## src/rtl/sc_ifu.sv

```systemverilog
// sc_ifu: instruction fetch unit for the single-cycle MIPS core.
// Holds the PC, fetches one instruction per commit over a req/ack imem port,
// presents it to decode, and computes the next PC from pcsource/ra.
//
// Ports:
//   clock, resetn           clock (rising edge), async active-low reset
//   pcsource[1:0]           next-PC select: 00 pc+4, 01 branch, 10 jr, 11 j/jal
//   ra[31:0]                rs value for jr
//   commit                  current instruction finished; pcsource/ra valid
//   imem_req, imem_addr     fetch request (held until ack), fetch address (= pc)
//   imem_rdata, imem_ack    instruction word, one-cycle completion strobe
//   pc, pc4                 current instruction address, pc + 4 (combinational)
//   inst, inst_valid        fetched instruction and its valid flag
//   fetch_err               sticky ack-timeout flag
//   misalign                sticky misaligned-jr flag (trap build only)
//
// Build option: define IFU_MISALIGN_TRAP_EN to redirect misaligned jr targets
// to TRAP_PC and raise misalign; otherwise jr clears ra[1:0] and misalign is 0.
module sc_ifu #(
  parameter logic [31:0] RESET_PC = 32'h0000_0000,
  parameter logic [31:0] TRAP_PC  = 32'h0000_0080,
  parameter int unsigned TIMEOUT  = 16
) (
  input  logic        clock,
  input  logic        resetn,
  input  logic [1:0]  pcsource,
  input  logic [31:0] ra,
  input  logic        commit,
  output logic        imem_req,
  output logic [31:0] imem_addr,
  input  logic [31:0] imem_rdata,
  input  logic        imem_ack,
  output logic [31:0] pc,
  output logic [31:0] pc4,
  output logic [31:0] inst,
  output logic        inst_valid,
  output logic        fetch_err,
  output logic        misalign
);

  localparam int unsigned XLEN  = 32;
  localparam int unsigned CNT_W = (TIMEOUT < 2) ? 1 : $clog2(TIMEOUT + 1);

  typedef enum logic [1:0] {
    S_REQ  = 2'd0,
    S_EXEC = 2'd1,
    S_HALT = 2'd2
  } state_e;

  state_e            state_q, state_d;
  logic [XLEN-1:0]   pc_q, pc_d;
  logic [XLEN-1:0]   inst_q, inst_d;
  logic              inst_valid_q, inst_valid_d;
  logic              req_q, req_d;
  logic              fetch_err_q, fetch_err_d;
  logic              misalign_q, misalign_d;
  logic [CNT_W-1:0]  wait_q, wait_d;

  logic [XLEN-1:0]   pc4_c;
  logic [XLEN-1:0]   br_off_c;
  logic [XLEN-1:0]   npc_c;
  logic              trap_c;

  // Next-PC selection; all arithmetic wraps modulo 2^32.
  always_comb begin
    pc4_c    = pc_q + XLEN'(4);
    br_off_c = {{14{inst_q[15]}}, inst_q[15:0], 2'b00};
    trap_c   = 1'b0;
    npc_c    = pc4_c;
    case (pcsource)
      2'b00: npc_c = pc4_c;
      2'b01: npc_c = pc4_c + br_off_c;
      2'b10: npc_c = {ra[31:2], 2'b00};
      2'b11: npc_c = {pc4_c[31:28], inst_q[25:0], 2'b00};
      default: npc_c = pc4_c;
    endcase
`ifdef IFU_MISALIGN_TRAP_EN
    if ((pcsource == 2'b10) && (ra[1:0] != 2'b00)) begin
      npc_c  = TRAP_PC;
      trap_c = 1'b1;
    end
`endif
  end

`ifndef IFU_MISALIGN_TRAP_EN
  // Trap target and low jr bits have no consumer in this build.
  logic unused_trap;
  assign unused_trap = ^{TRAP_PC, ra[1:0]};
`endif

  // Fetch FSM next-state and registered-output logic.
  always_comb begin
    state_d      = state_q;
    pc_d         = pc_q;
    inst_d       = inst_q;
    inst_valid_d = inst_valid_q;
    req_d        = req_q;
    fetch_err_d  = fetch_err_q;
    misalign_d   = misalign_q;
    wait_d       = wait_q;

    case (state_q)
      S_REQ: begin
        req_d = 1'b1;
        // Only an ack to a request actually on the bus is accepted.
        if (req_q && imem_ack) begin
          inst_d       = imem_rdata;
          inst_valid_d = 1'b1;
          wait_d       = '0;
          req_d        = 1'b0;
          state_d      = S_EXEC;
        end else if (req_q && (TIMEOUT != 0)) begin
          wait_d = wait_q + CNT_W'(1);
          if (wait_d == CNT_W'(TIMEOUT)) begin
            fetch_err_d = 1'b1;
            req_d       = 1'b0;
            state_d     = S_HALT;
          end
        end
      end
      S_EXEC: begin
        req_d = 1'b0;
        if (commit) begin
          pc_d         = npc_c;
          inst_valid_d = 1'b0;
          misalign_d   = misalign_q | trap_c;
          req_d        = 1'b1;
          state_d      = S_REQ;
        end
      end
      S_HALT: begin
        req_d        = 1'b0;
        inst_valid_d = 1'b0;
      end
      default: begin
        req_d        = 1'b0;
        inst_valid_d = 1'b0;
        state_d      = S_HALT;
      end
    endcase
  end

  // State and output registers.
  always_ff @(posedge clock or negedge resetn) begin
    if (!resetn) begin
      state_q      <= S_REQ;
      pc_q         <= RESET_PC;
      inst_q       <= '0;
      inst_valid_q <= 1'b0;
      req_q        <= 1'b0;
      fetch_err_q  <= 1'b0;
      misalign_q   <= 1'b0;
      wait_q       <= '0;
    end else begin
      state_q      <= state_d;
      pc_q         <= pc_d;
      inst_q       <= inst_d;
      inst_valid_q <= inst_valid_d;
      req_q        <= req_d;
      fetch_err_q  <= fetch_err_d;
      misalign_q   <= misalign_d;
      wait_q       <= wait_d;
    end
  end

  assign imem_req   = req_q;
  assign imem_addr  = pc_q;
  assign pc         = pc_q;
  assign pc4        = pc4_c;
  assign inst       = inst_q;
  assign inst_valid = inst_valid_q;
  assign fetch_err  = fetch_err_q;
  assign misalign   = misalign_q;

endmodule

```

## config.mk

```make
export PLATFORM = asap7
export DESIGN_NAME = sc_ifu
export DESIGN_NICKNAME = d
export VERILOG_FILES = /design/src/rtl/sc_ifu.sv
export SDC_FILE = /design/constraint.sdc
export NUM_CORES = 1
export LEC_CHECK = 0
export BUFFER_PORTS_ARGS = -buffer_cell BUFx2_ASAP7_75t_R
export CAP_MARGIN = 20
export CELL_PAD_IN_SITES_DETAIL_PLACEMENT = 0
export CELL_PAD_IN_SITES_GLOBAL_PLACEMENT = 2
export CORE_ASPECT_RATIO = 1.75
export CORE_MARGIN = 0.5
export CORE_UTILIZATION = 31
export CORNER = BC
export CTS_CLUSTER_SIZE = 8
export DETAILED_ROUTE_END_ITERATION = 10
export HOLD_SLACK_MARGIN = 6.0
export MAX_ROUTING_LAYER = M5
export PLACE_DENSITY = 0.82
export SETUP_SLACK_MARGIN = 5.0
export SYNTH_ARGS = -nofsm -noshare
export SYNTH_HDL_FRONTEND = slang
export SYNTH_SLANG_ARGS = --single-unit
```

## constraint.sdc

```tcl
# times in ps, capacitances in fF
create_clock -name clock -period 420 [get_ports clock]
set_input_delay 42 -clock clock [delete_from_list [all_inputs] [get_ports clock]]
set_output_delay 42 -clock clock [all_outputs]
set_load 5 [all_outputs]
```

# == Word level (Yosys, flattened, before mapping) ==
# Index checks and enable logic that the tools add are counted.
# word_totals
register_bits,74
latch_bits,0
mem_bits_rw,0
mem_bits_ro,0
inputBits,70
out_inout_bits,132
word_cells,48
memories,0
# classes
add_sub_neg,3
mul,0
div,0
n_lt_le_gt_ge,0
n_eq_ne,10
n_shift,0
mux,16
bitwise_logic,2
reduce_logical,10
# op_table
operator,n
$pmux 32 s4,1
$add 32x3->32 const B,1
$add 32x32->32,1
$mux 5,2
$mux 2,4
$reduce_and 2->1,4
$reduce_and 4->1,2
$eq 2x2->1 const B,3
$mux 1,6
$ne 3x3->1 const B,2
$pmux 2 s3,1
$add 5x1->5 const B,1
$eq 5x5->1 const B,1
$eq 2x1->1 const B,2
$logic_not 2->1,2
$ne 2x2->1 const B,2
$pmux 1 s2,2
$not 1->1,2
$reduce_bool 2->1,1
$logic_and 1x1->1,1

# == Longest topological paths before layout ==
# Gate-level depths: netlist of the first run.
# logic_depth
ltp_word,6
mapped_depth,16
ltp_nobuf,15

# == Worst setup path before layout of the first run ==
# Ideal clock, no wire load.
# synth_timing
path_type,reg2reg
start,reg pc_q[2] (netlist: imem_addr[2])
end,reg pc_q[31] (netlist: imem_addr[31])
arrival_ps,417.3
t_required_ps,405.1
path_slack_ps,-12.2
stages_incl_launch_ff,16
period_less_slack_ps,432.2
path_cell_list,DFFASRHQNx1 BUFx2 NOR2x1 XNOR2x2 FAx1 AND2x2 OA211x2 OR3x1 OR5x1 AND3x1 OA31x2 OA21x2 OAI21x1 OA211x2 OR5x1 AND4x2
# synth_via
elab_chain_cells,3
# synth_lines
item,line,source
from (decl),51,"logic [XLEN-1:0] pc_q, pc_d;"
from (signal assigned),156,pc_q <= pc_d;
$add 32x3->32,66,pc4_c = pc_q + XLEN'(4);
named net pc4[4],34,"output logic [31:0] pc4,"
$add 32x32->32,72,2'b01: npc_c = pc4_c + br_off_c;
$pmux 32 s4,70,case (pcsource)
# The timed path passes the listed nets, and every way through them passes these cells.
# A chain may end at the register's enable or synchronous reset.

# == Worst setup path in the final report of the first run ==
# layout_timing
start,reg pc_q[2] (netlist: imem_addr[2])
end,reg pc_q[27] (netlist: imem_addr[27])
# layout_via
elab_chain_cells,3
# layout_lines
item,line
$add 32x3->32 (*),66
$add 32x32->32,72
$pmux 32 s4 (*),70
# Mark *: on every way between the ends. The rest lies on a longest branch, timed or not.

==> results of run 1 <==
state kept, by name, indices dropped and copies added (netlist names):
name,count
wait_q,5
inst_valid,1
state_q,2
inst,32
imem_req,1
fetch_err,1
imem_addr,30
power groups by stage:
stage | combinational, W | sequential [W] | clock (W)
final | 0.00267 | 0.000570 | 0.000256
after global routing | 0.00278 | 0.000581 | 0.000268
after CTS | 0.00268 | 0.000571 | 0.000259
after detailed placement | 0.00267 | 0.000577 | 0
after global placement | 0.00266 | 0.000576 | 0
after floorplan | 0.00229 | 0.000540 | 0
synthesized netlist by cell type, drive strengths merged (4+ instances only):
| library cell | n | area share [%] |
|---|---|---|
| OA222 | 8 | 1.3 |
| NAND2 | 35 | 2.9 |
| AOI221 | 5 | 0.97 |
| OR3 | 39 | 3.3 |
| NOR2 | 26 | 2.2 |
| AND2 | 86 | 7.2 |
| OR4 | 19 | 1.9 |
| OA22 | 8 | 1.1 |
| DFFASRHQN | 72 | 26 |
| INV | 101 | 4.3 |
| AOI21 | 16 | 1.8 |
| BUF | 81 | 5.9 |
| MAJ | 6 | 0.75 |
| OAI21 | 11 | 1.2 |
| NAND3 | 8 | 1.3 |
| OR2 | 17 | 1.4 |
| AO21 | 91 | 7.6 |
| OA21 | 46 | 4.5 |
| XOR2 | 8 | 1.2 |
| OA211 | 11 | 1.2 |
| AND4 | 4 | 0.40 |
| XNOR2 | 66 | 10 |
| AND3 | 29 | 2.4 |
| AOI22 | 4 | 0.56 |
| OA31 | 9 | 1.9 |
| AO221 | 7 | 0.97 |
| OR5 | 10 | 1.1 |
| NOR3 | 7 | 1.1 |
| AO22 | 6 | 0.75 |
area by class of cell:
| class | count | share of cell area, % |
|---|---|---|
| tie cells | 79 | 2.74 |
| multi-input cells | 597 | 53.1 |
| inverters | 101 | 3.54 |
| well taps | 178 | 4.12 |
| flip-flops and latches | 72 | 21.7 |
| clock buffers | 13 | 1.82 |
| repair buffers | 214 | 12.8 |
| clock inverters | 3 | 0.208 |
worst max-delay path by stage:
stage / to / slack [ps] / cells past startpoint
2_1_floorplan: imem_addr[31]$_DFFE_PN0P_ / 5 / 15
5_1_grt: imem_addr[27]$_DFFE_PN0P_ / 7 / 14
6_report: imem_addr[27]$_DFFE_PN0P_ / 19 / 16
3_3_place_gp: imem_addr[27]$_DFFE_PN0P_ / 10 / 15
4_1_cts: imem_addr[27]$_DFFE_PN0P_ / 9 / 15
3_5_place_dp: imem_addr[27]$_DFFE_PN0P_ / 10 / 15
layout by cell type (no fill, tap or decap), types with 19 or more instances in the layout:
master	n
NOR2x1	25
BUFx3	19
OA21x2	46
NAND2x1	35
XNOR2x2	65
AND3x1	29
DFFASRHQNx1	72
INVx1	98
OR3x1	38
AO21x1	91
TIEHIx1	72
BUFx2	193
AND2x2	85
per-stage QoR:
step	hold slack (ps)	cells	worst slack, ps
2_1_floorplan	25.1	930	5.40
3_3_place_gp	47.0	1240	10.2
3_5_place_dp	46.7	1240	10.5
4_1_cts	10.2	1256	8.55
5_1_grt	9.70	1257	6.85
6_report	13.3	1257	18.6
routing by layer:
metal | vias to the layer above | wire length, um | GRT usage, % | share of wire (%)
M7 | - | 0 | - | 0
M6 | 0 | 0 | - | 0
M5 | 0 | 127 | 3.63 | 4.3
M4 | 121 | 170 | 1.78 | 5.8
M3 | 404 | 1570 | 21.1 | 53
M2 | 4777 | 1090 | 19.3 | 37
M1 | 3241 | - | - | -
worst register-to-register path: stages (launching register included):
cell         delay (ps)
DFFASRHQNx1          54
AO21x1               22
AO221x1              20
INVx1                 9
FAx1                 16
BUFx6f               20
OR4x1                28
AO21x1               16
OA31x2               19
OR5x1                38
AND3x1               16
OA31x2               20
OA21x2               21
OAI21x1              18
AO221x1              35
OR5x1                19
AND3x1               17
logic make-up (layout without fill, tap and decap cells):
group / count (synthesis) / after routing
AO/OA/AOI/OAI: 235 / 235
buffers and inverters: 182 / 331
AND/OR/NAND/NOR: 281 / 281
adder cells (fa/ha/maj): 7 / 7
flip-flops: 72 / 72
XOR/XNOR: 74 / 74
other: 2 / 79
timing repair:
| item | CTS | global route |
|---|---|---|
| setup endpoints to repair | 0 | 2 |
| gates resized for setup | 0 | 0 |
| setup buffers | 0 | 1 |
==> summary.txt, run 1 <==
STA
  – Final clock skew: 2.79 ps
  – Setup TNS Final: 0 ps
  – Number of slew-limit violations in the final report: 0
  – Final-report setup violation count: 0
  – Final Hold Fails: 0
  – RSZ-0062 raised after global routing: no
  – Slew of the pin with the lowest slew margin: 206 ps
  – FMAX: 2490 MHz
  – Tcrit/Tclk final: 95.6%
  – Worst slew margin relative to its limit: 35.6%
  – Final worst path period need: 401 ps

Floorplanning
  – Core Footprint: 332 um^2
  – Initial Utilization: 31.6%
  – Number of cell rows: 89
  – Die height: 25.3 um
  – Die width: 14.9 um
  – Ports placed on the boundary: 202
  – Total Die Area: 378 um^2

Logic synthesis
  – Area fraction in compound gates after synthesis: 26.1%
  – Synth warnings: 1
  – Post-synthesis xor/xnor area fraction: 11.3%
  – Most instantiated flip-flop cell in the synthesis netlist: DFFASRHQNx1
  – Syn avg cell area: 0.123 um^2
  – Share of async-settable or async-resettable flops after synthesis: 100%
  – Seq/Total Area, Yosys: 26.0%
  – Main combinational cell family by area after synthesis: compound AO/OA/AOI/OAI gates
  – Mapped Cells: 853
  – Simple-Gate Fraction of Synth Area: 25.3%
  – Number of register bits inferred by synthesis: 72
  – Post-Synthesis Cell Area: 105 um^2
  – Library cells used by synthesis: 48
  – Adder-cell share of the synthesized area: 0.945%

Clock network
  – TritonCTS sink count: 72
  – Cts-stage hold buffer count: 0
  – Deepest clock path buffer count: 2
  – Inserted Clock Buffers: 9
  – CTS clk-pin slew, worst paths: 12 ps
  – H-Tree Level Count: 3
  – Clock tree from TritonCTS: done
  – Clock tree root driver cell: BUFx8
  – Clock Latency Late Sink: 43 ps

Routing
  – Via/cell ratio: 6.80
  – Sum of routed wire length over all layers: 2960 um
  – Number of DRC violations after detailed routing: 0
  – Average wire per cell in the routed design: 2.35 um
  – Drt first-iter violations: 129
  – Final antenna-violating net count: 0
  – Via count: 8,543
  – Detailed-routing iteration count for the pre-antenna-repair pass: 4

Power and ir drop
  – Net switching power: 0.00166 W
  – Cell-internal power: 0.00183 W
  – Worst-case vdd ir drop: 4550 uV
  – Fraction of power consumed by combinational cells: 76.4%
  – Overall power of the completed layout: 0.00350 W
  – Power share of the sequential group: 16.3%
  – P per Cell Area: 27,800 nW/um^2
  – Fraction of power spent switching nets: 47.6%
  – Share of power burned in the clock network: 7.3%
  – Leakage power total: 70.9 nW

Final layout
  – Share of cells above drive strength 1: 47.2%
  – Post-Route Utilization: 37.9%
  – Area taken by flip-flops and latches: 27.3 um^2
  – N_diodes: 0
  – Total Nets Final: 1,145
  – Fill cell instance count of the final layout: 1,797
  – Finished Cell Area: 126 um^2
  – Area growth, synth to finish: 20.0%
  – Total area of multi-input combinational cells: 66.9 um^2

Worst setup path
  – WP data arrival: 431 ps
  – Worst R2R Setup Slack: 19 ps
  – Worst setup SP type: flip-flop
  – Critical path start-end classification: flip-flop to flip-flop
  – Crit path from: imem_addr[2]$_DFFE_PN0P_
  – Buffer and inverter count on the worst path: 2
  – Crit path required time: 449 ps
  – Reg2reg path depth: 16
  – Beginning of the worst register-to-register path: imem_addr[2]$_DFFE_PN0P_
  – Type of element capturing the critical path: flip-flop
  – Cell with the largest stage delay on the worst path: DFFASRHQNx1
  – Reg2Reg Capture Point: imem_addr[27]$_DFFE_PN0P_
  – Family with the most delay on the worst path: compound AO/OA/AOI/OAI gates
  – Slowest cell delay on critical path: 54 ps
  – Worst-path fanout max: 7
  – Cell chain of the critical path: AO21x1, AO221x1, INVx1, FAx1, BUFx6f, OR4x1, AO21x1, OA31x2, OR5x1, AND3x1, OA31x2, OA21x2, OAI21x1, AO221x1, OR5x1, AND3x1

Hold path
  – Path category of the worst min-delay check: input pin to flip-flop
  – Hold Crit Start: imem_rdata[8]
  – Sink of the worst hold path: inst[8]$_DFFE_PN0P_
  – Hold path cells: 2

Global routing
  – Via count of the first global-routing pass: 8,254
  – Maximum number of pins on one net before global-route repair: 45
  – Total global routing track utilization: 12.3%
  – Wire length of the first global-routing pass: 4410 um
  – Total congestion overflow after global routing: 0

Run status
  – Outcome: finished clean

Placed design
  – Half-perimeter wire length of the detailed placement result: 2270 um
  – Final weighted congestion of routability-driven global placement: 0.598
  – Placed cell areas: 123 um^2
  – Number of input and output port buffers inserted: 192

Job
  – Maximum Capacitance Violations: 0
No activity file was read; power rests on OpenSTA's default activity.
==> inputs of run 2 (changes only) <==
--- a/config.mk
+++ b/config.mk
@@ -9,7 +9,6 @@
 export CAP_MARGIN = 20
 export CELL_PAD_IN_SITES_DETAIL_PLACEMENT = 0
 export CELL_PAD_IN_SITES_GLOBAL_PLACEMENT = 2
-export CORE_ASPECT_RATIO = 1.75
 export CORE_MARGIN = 0.5
 export CORE_UTILIZATION = 31
 export CORNER = BC
==> run 2 against run 1 <==
Sequential share of layout area is 0.29 points higher; flip-flop and latch count unchanged; fmax shrank 1.2%.
==> summary.txt, run 2 (synthesis gave the netlist of run 1 again) <==
Worst setup path
  – Critical path start-end classification: flip-flop to flip-flop
  – Worst R2R Setup Slack: 14 ps
  – Worst-path fanout max: 7
  – Crit path required time: 458 ps
  – Reg2reg path depth: 15
  – Beginning of the worst register-to-register path: imem_addr[3]$_DFFE_PN0P_
  – WP data arrival: 444 ps
  – Reg2Reg Capture Point: imem_addr[31]$_DFFE_PN0P_
  – Worst setup SP type: flip-flop
  – Type of element capturing the critical path: flip-flop

Floorplanning
  – Die width: 19.4 um
  – Number of cell rows: 67
  – Total Die Area: 376 um^2
  – Ports placed on the boundary: 202
  – Core Footprint: 331 um^2
  – Initial Utilization: 31.7%
  – Die height: 19.4 um

Final layout
  – Total area of multi-input combinational cells: 66.9 um^2
  – Highest-count cells in the layout ignoring fill and taps: 193 x BUFx2, 98 x INVx1, 91 x AO21x1, 85 x AND2x2
  – Fill cell instance count of the final layout: 1,767
  – N_diodes: 0
  – Area taken by flip-flops and latches: 27.3 um^2
  – Total Nets Final: 1,150
  – Area growth, synth to finish: 18.4%
  – Finished Cell Area: 124 um^2
  – Share of cells above drive strength 1: 47.5%
  – Leading cell type in the layout, fill and taps excluded: BUFx2
  – Max reg flops: 32
  – Final non-filler cell total: 1,218

Routing
  – Via count: 8,504
  – Average wire per cell in the routed design: 2.31 um
  – Number of DRC violations after detailed routing: 0
  – WL M2: 1200 um
  – Sum of routed wire length over all layers: 2810 um
  – Detailed-routing iteration count for the pre-antenna-repair pass: 4
  – Final antenna-violating net count: 0
  – Via/cell ratio: 6.98
  – Total M3 wirelength after detailed routing: 1340 um
  – M4 Wirelength: 172 um
  – Drt first-iter violations: 155

STA
  – Final worst path period need: 406 ps
  – RSZ-0062 raised after global routing: yes
  – Tcrit/Tclk final: 96.7%
  – Final Hold Fails: 0
  – Number of slew-limit violations in the final report: 0
  – Setup TNS Final: 0 ps
  – Slew of the pin with the lowest slew margin: 206 ps
  – Worst slew margin relative to its limit: 35.7%
  – Final clock skew: 4.22 ps
  – Final-report setup violation count: 0
  – Final WS setup: 13.7 ps
  – FMAX: 2460 MHz

Placed design
  – Number of input and output port buffers inserted: 192
  – Final weighted congestion of routability-driven global placement: 0.609
  – Worst slack at placement: 10.9 ps
  – Placed cell areas: 122 um^2
  – Half-perimeter wire length of the detailed placement result: 2130 um
  – Cell total after placement: 1,196

Power and ir drop
  – Net switching power: 0.00166 W
  – Share of power burned in the clock network: 5.5%
  – Cell-internal power: 0.00177 W
  – Power share of the sequential group: 16.5%
  – Leakage power total: 70.2 nW
  – Worst-case vdd ir drop: 4980 uV
  – P per Cell Area: 27,600 nW/um^2
  – Fraction of power consumed by combinational cells: 78.0%
  – Fraction of power spent switching nets: 48.5%

Clock network
  – H-Tree Level Count: 3
  – Clock tree root driver cell: BUFx4
  – CTS clk-pin slew, worst paths: 21 ps
  – Inserted Clock Buffers: 9
  – Clock Latency Late Sink: 51 ps
  – Clock tree from TritonCTS: done
  – TritonCTS sink count: 72
  – Deepest clock path buffer count: 2

Hold path
  – Path category of the worst min-delay check: input pin to flip-flop
  – Hold path cells: 2
  – Sink of the worst hold path: state_q[0]$_DFFE_PN0P_
  – Hold Crit Start: imem_ack

Global routing
  – Via count of the first global-routing pass: 8,092
  – Total congestion overflow after global routing: 0
  – Maximum number of pins on one net before global-route repair: 53
  – Wire length of the first global-routing pass: 4300 um
  – Total global routing track utilization: 11.7%

Run status
  – Outcome: finished clean

Job
  – Maximum Capacitance Violations: 0
==> run 2: cell types whose count changed in the layout (fill, tap and decap cells not counted), sizes merged <==
cell / delta
INV: +2
CKINVDC: +1
BUF: +2
==> run 2: worst max-delay path by stage <==
stage | startpoint | endpoint | slack, ps | cells after the start
2_1_floorplan | imem_addr[2]$_DFFE_PN0P_ | imem_addr[31]$_DFFE_PN0P_ | 5 | 15
3_3_place_gp | imem_addr[3]$_DFFE_PN0P_ | imem_addr[27]$_DFFE_PN0P_ | 11 | 15
3_5_place_dp | imem_addr[2]$_DFFE_PN0P_ | imem_addr[27]$_DFFE_PN0P_ | 11 | 15
4_1_cts | imem_addr[3]$_DFFE_PN0P_ | imem_addr[27]$_DFFE_PN0P_ | 6 | 15
5_1_grt | imem_addr[3]$_DFFE_PN0P_ | imem_addr[31]$_DFFE_PN0P_ | 4 | 15
6_report | imem_addr[3]$_DFFE_PN0P_ | imem_addr[31]$_DFFE_PN0P_ | 14 | 15
==> run 2: cell type report <==
| cell class | instances | share of cell area (%) |
|---|---|---|
| Clock buffer | 10 | 0.880 |
| Clock inverter | 6 | 0.645 |
| Inverter | 101 | 3.59 |
| Multi-Input combinational cell | 597 | 53.8 |
| Sequential cell | 72 | 22.0 |
| Tap cell | 134 | 3.14 |
| Tie cell | 79 | 2.78 |
| Timing Repair Buffer | 219 | 13.2 |
==> run 2: power groups by stage <==
| stage | logic, W | registers, W | clock network, W |
|---|---|---|---|
| floorplan | 0.00229 | 0.000540 | 0 |
| global route | 0.00278 | 0.000578 | 0.000200 |
| finish | 0.00268 | 0.000567 | 0.000188 |
| CTS | 0.00266 | 0.000568 | 0.000192 |
| global placement | 0.00265 | 0.000575 | 0 |
| detailed placement | 0.00266 | 0.000576 | 0 |
==> run 2: metrics by stage <==
step / util, % / total power, W / hold slack (ps)
finish: 37.5 / 0.00343 / 10.6
global route: 37.5 / 0.00356 / 7.54
floorplan: - / 0.00283 / 25.1
CTS: 37.4 / 0.00342 / 7.26
detailed placement: 36.8 / 0.00323 / 47.9
global placement: 36.8 / 0.00323 / 47.5
==> run 2: repair_timing <==
| item | CTS | global route |
|---|---|---|
| setup buffers | 0 | 5 |
| hold buffers | 1 | 0 |
| setup endpoints to repair | 0 | 7 |
| gates resized for setup | 0 | 1 |
| hold endpoints to repair | 1 | 0 |
==> run 2: worst max-delay path: stages (launching register included) <==
cell         delay [ps]
DFFASRHQNx1          59
NOR2x2               17
AO221x1              25
INVx1                10
FAx1                 32
AND2x2               25
OA211x2              21
OR3x1                24
OR5x1                37
AND3x1               17
OA31x2               20
OA21x2               21
OAI21x1              16
OA211x2              26
OR5x1                16
AND4x2               24
==> run 2: metal layers <==
metal	global-route usage (%)	share of wire [%]	vias to the layer above
M5	2.35	3.5	0
M1	-	-	3251
M4	1.84	6.1	120
M3	17.7	48	451
M2	21.7	43	4682
M7	-	0	-
M6	-	0	0
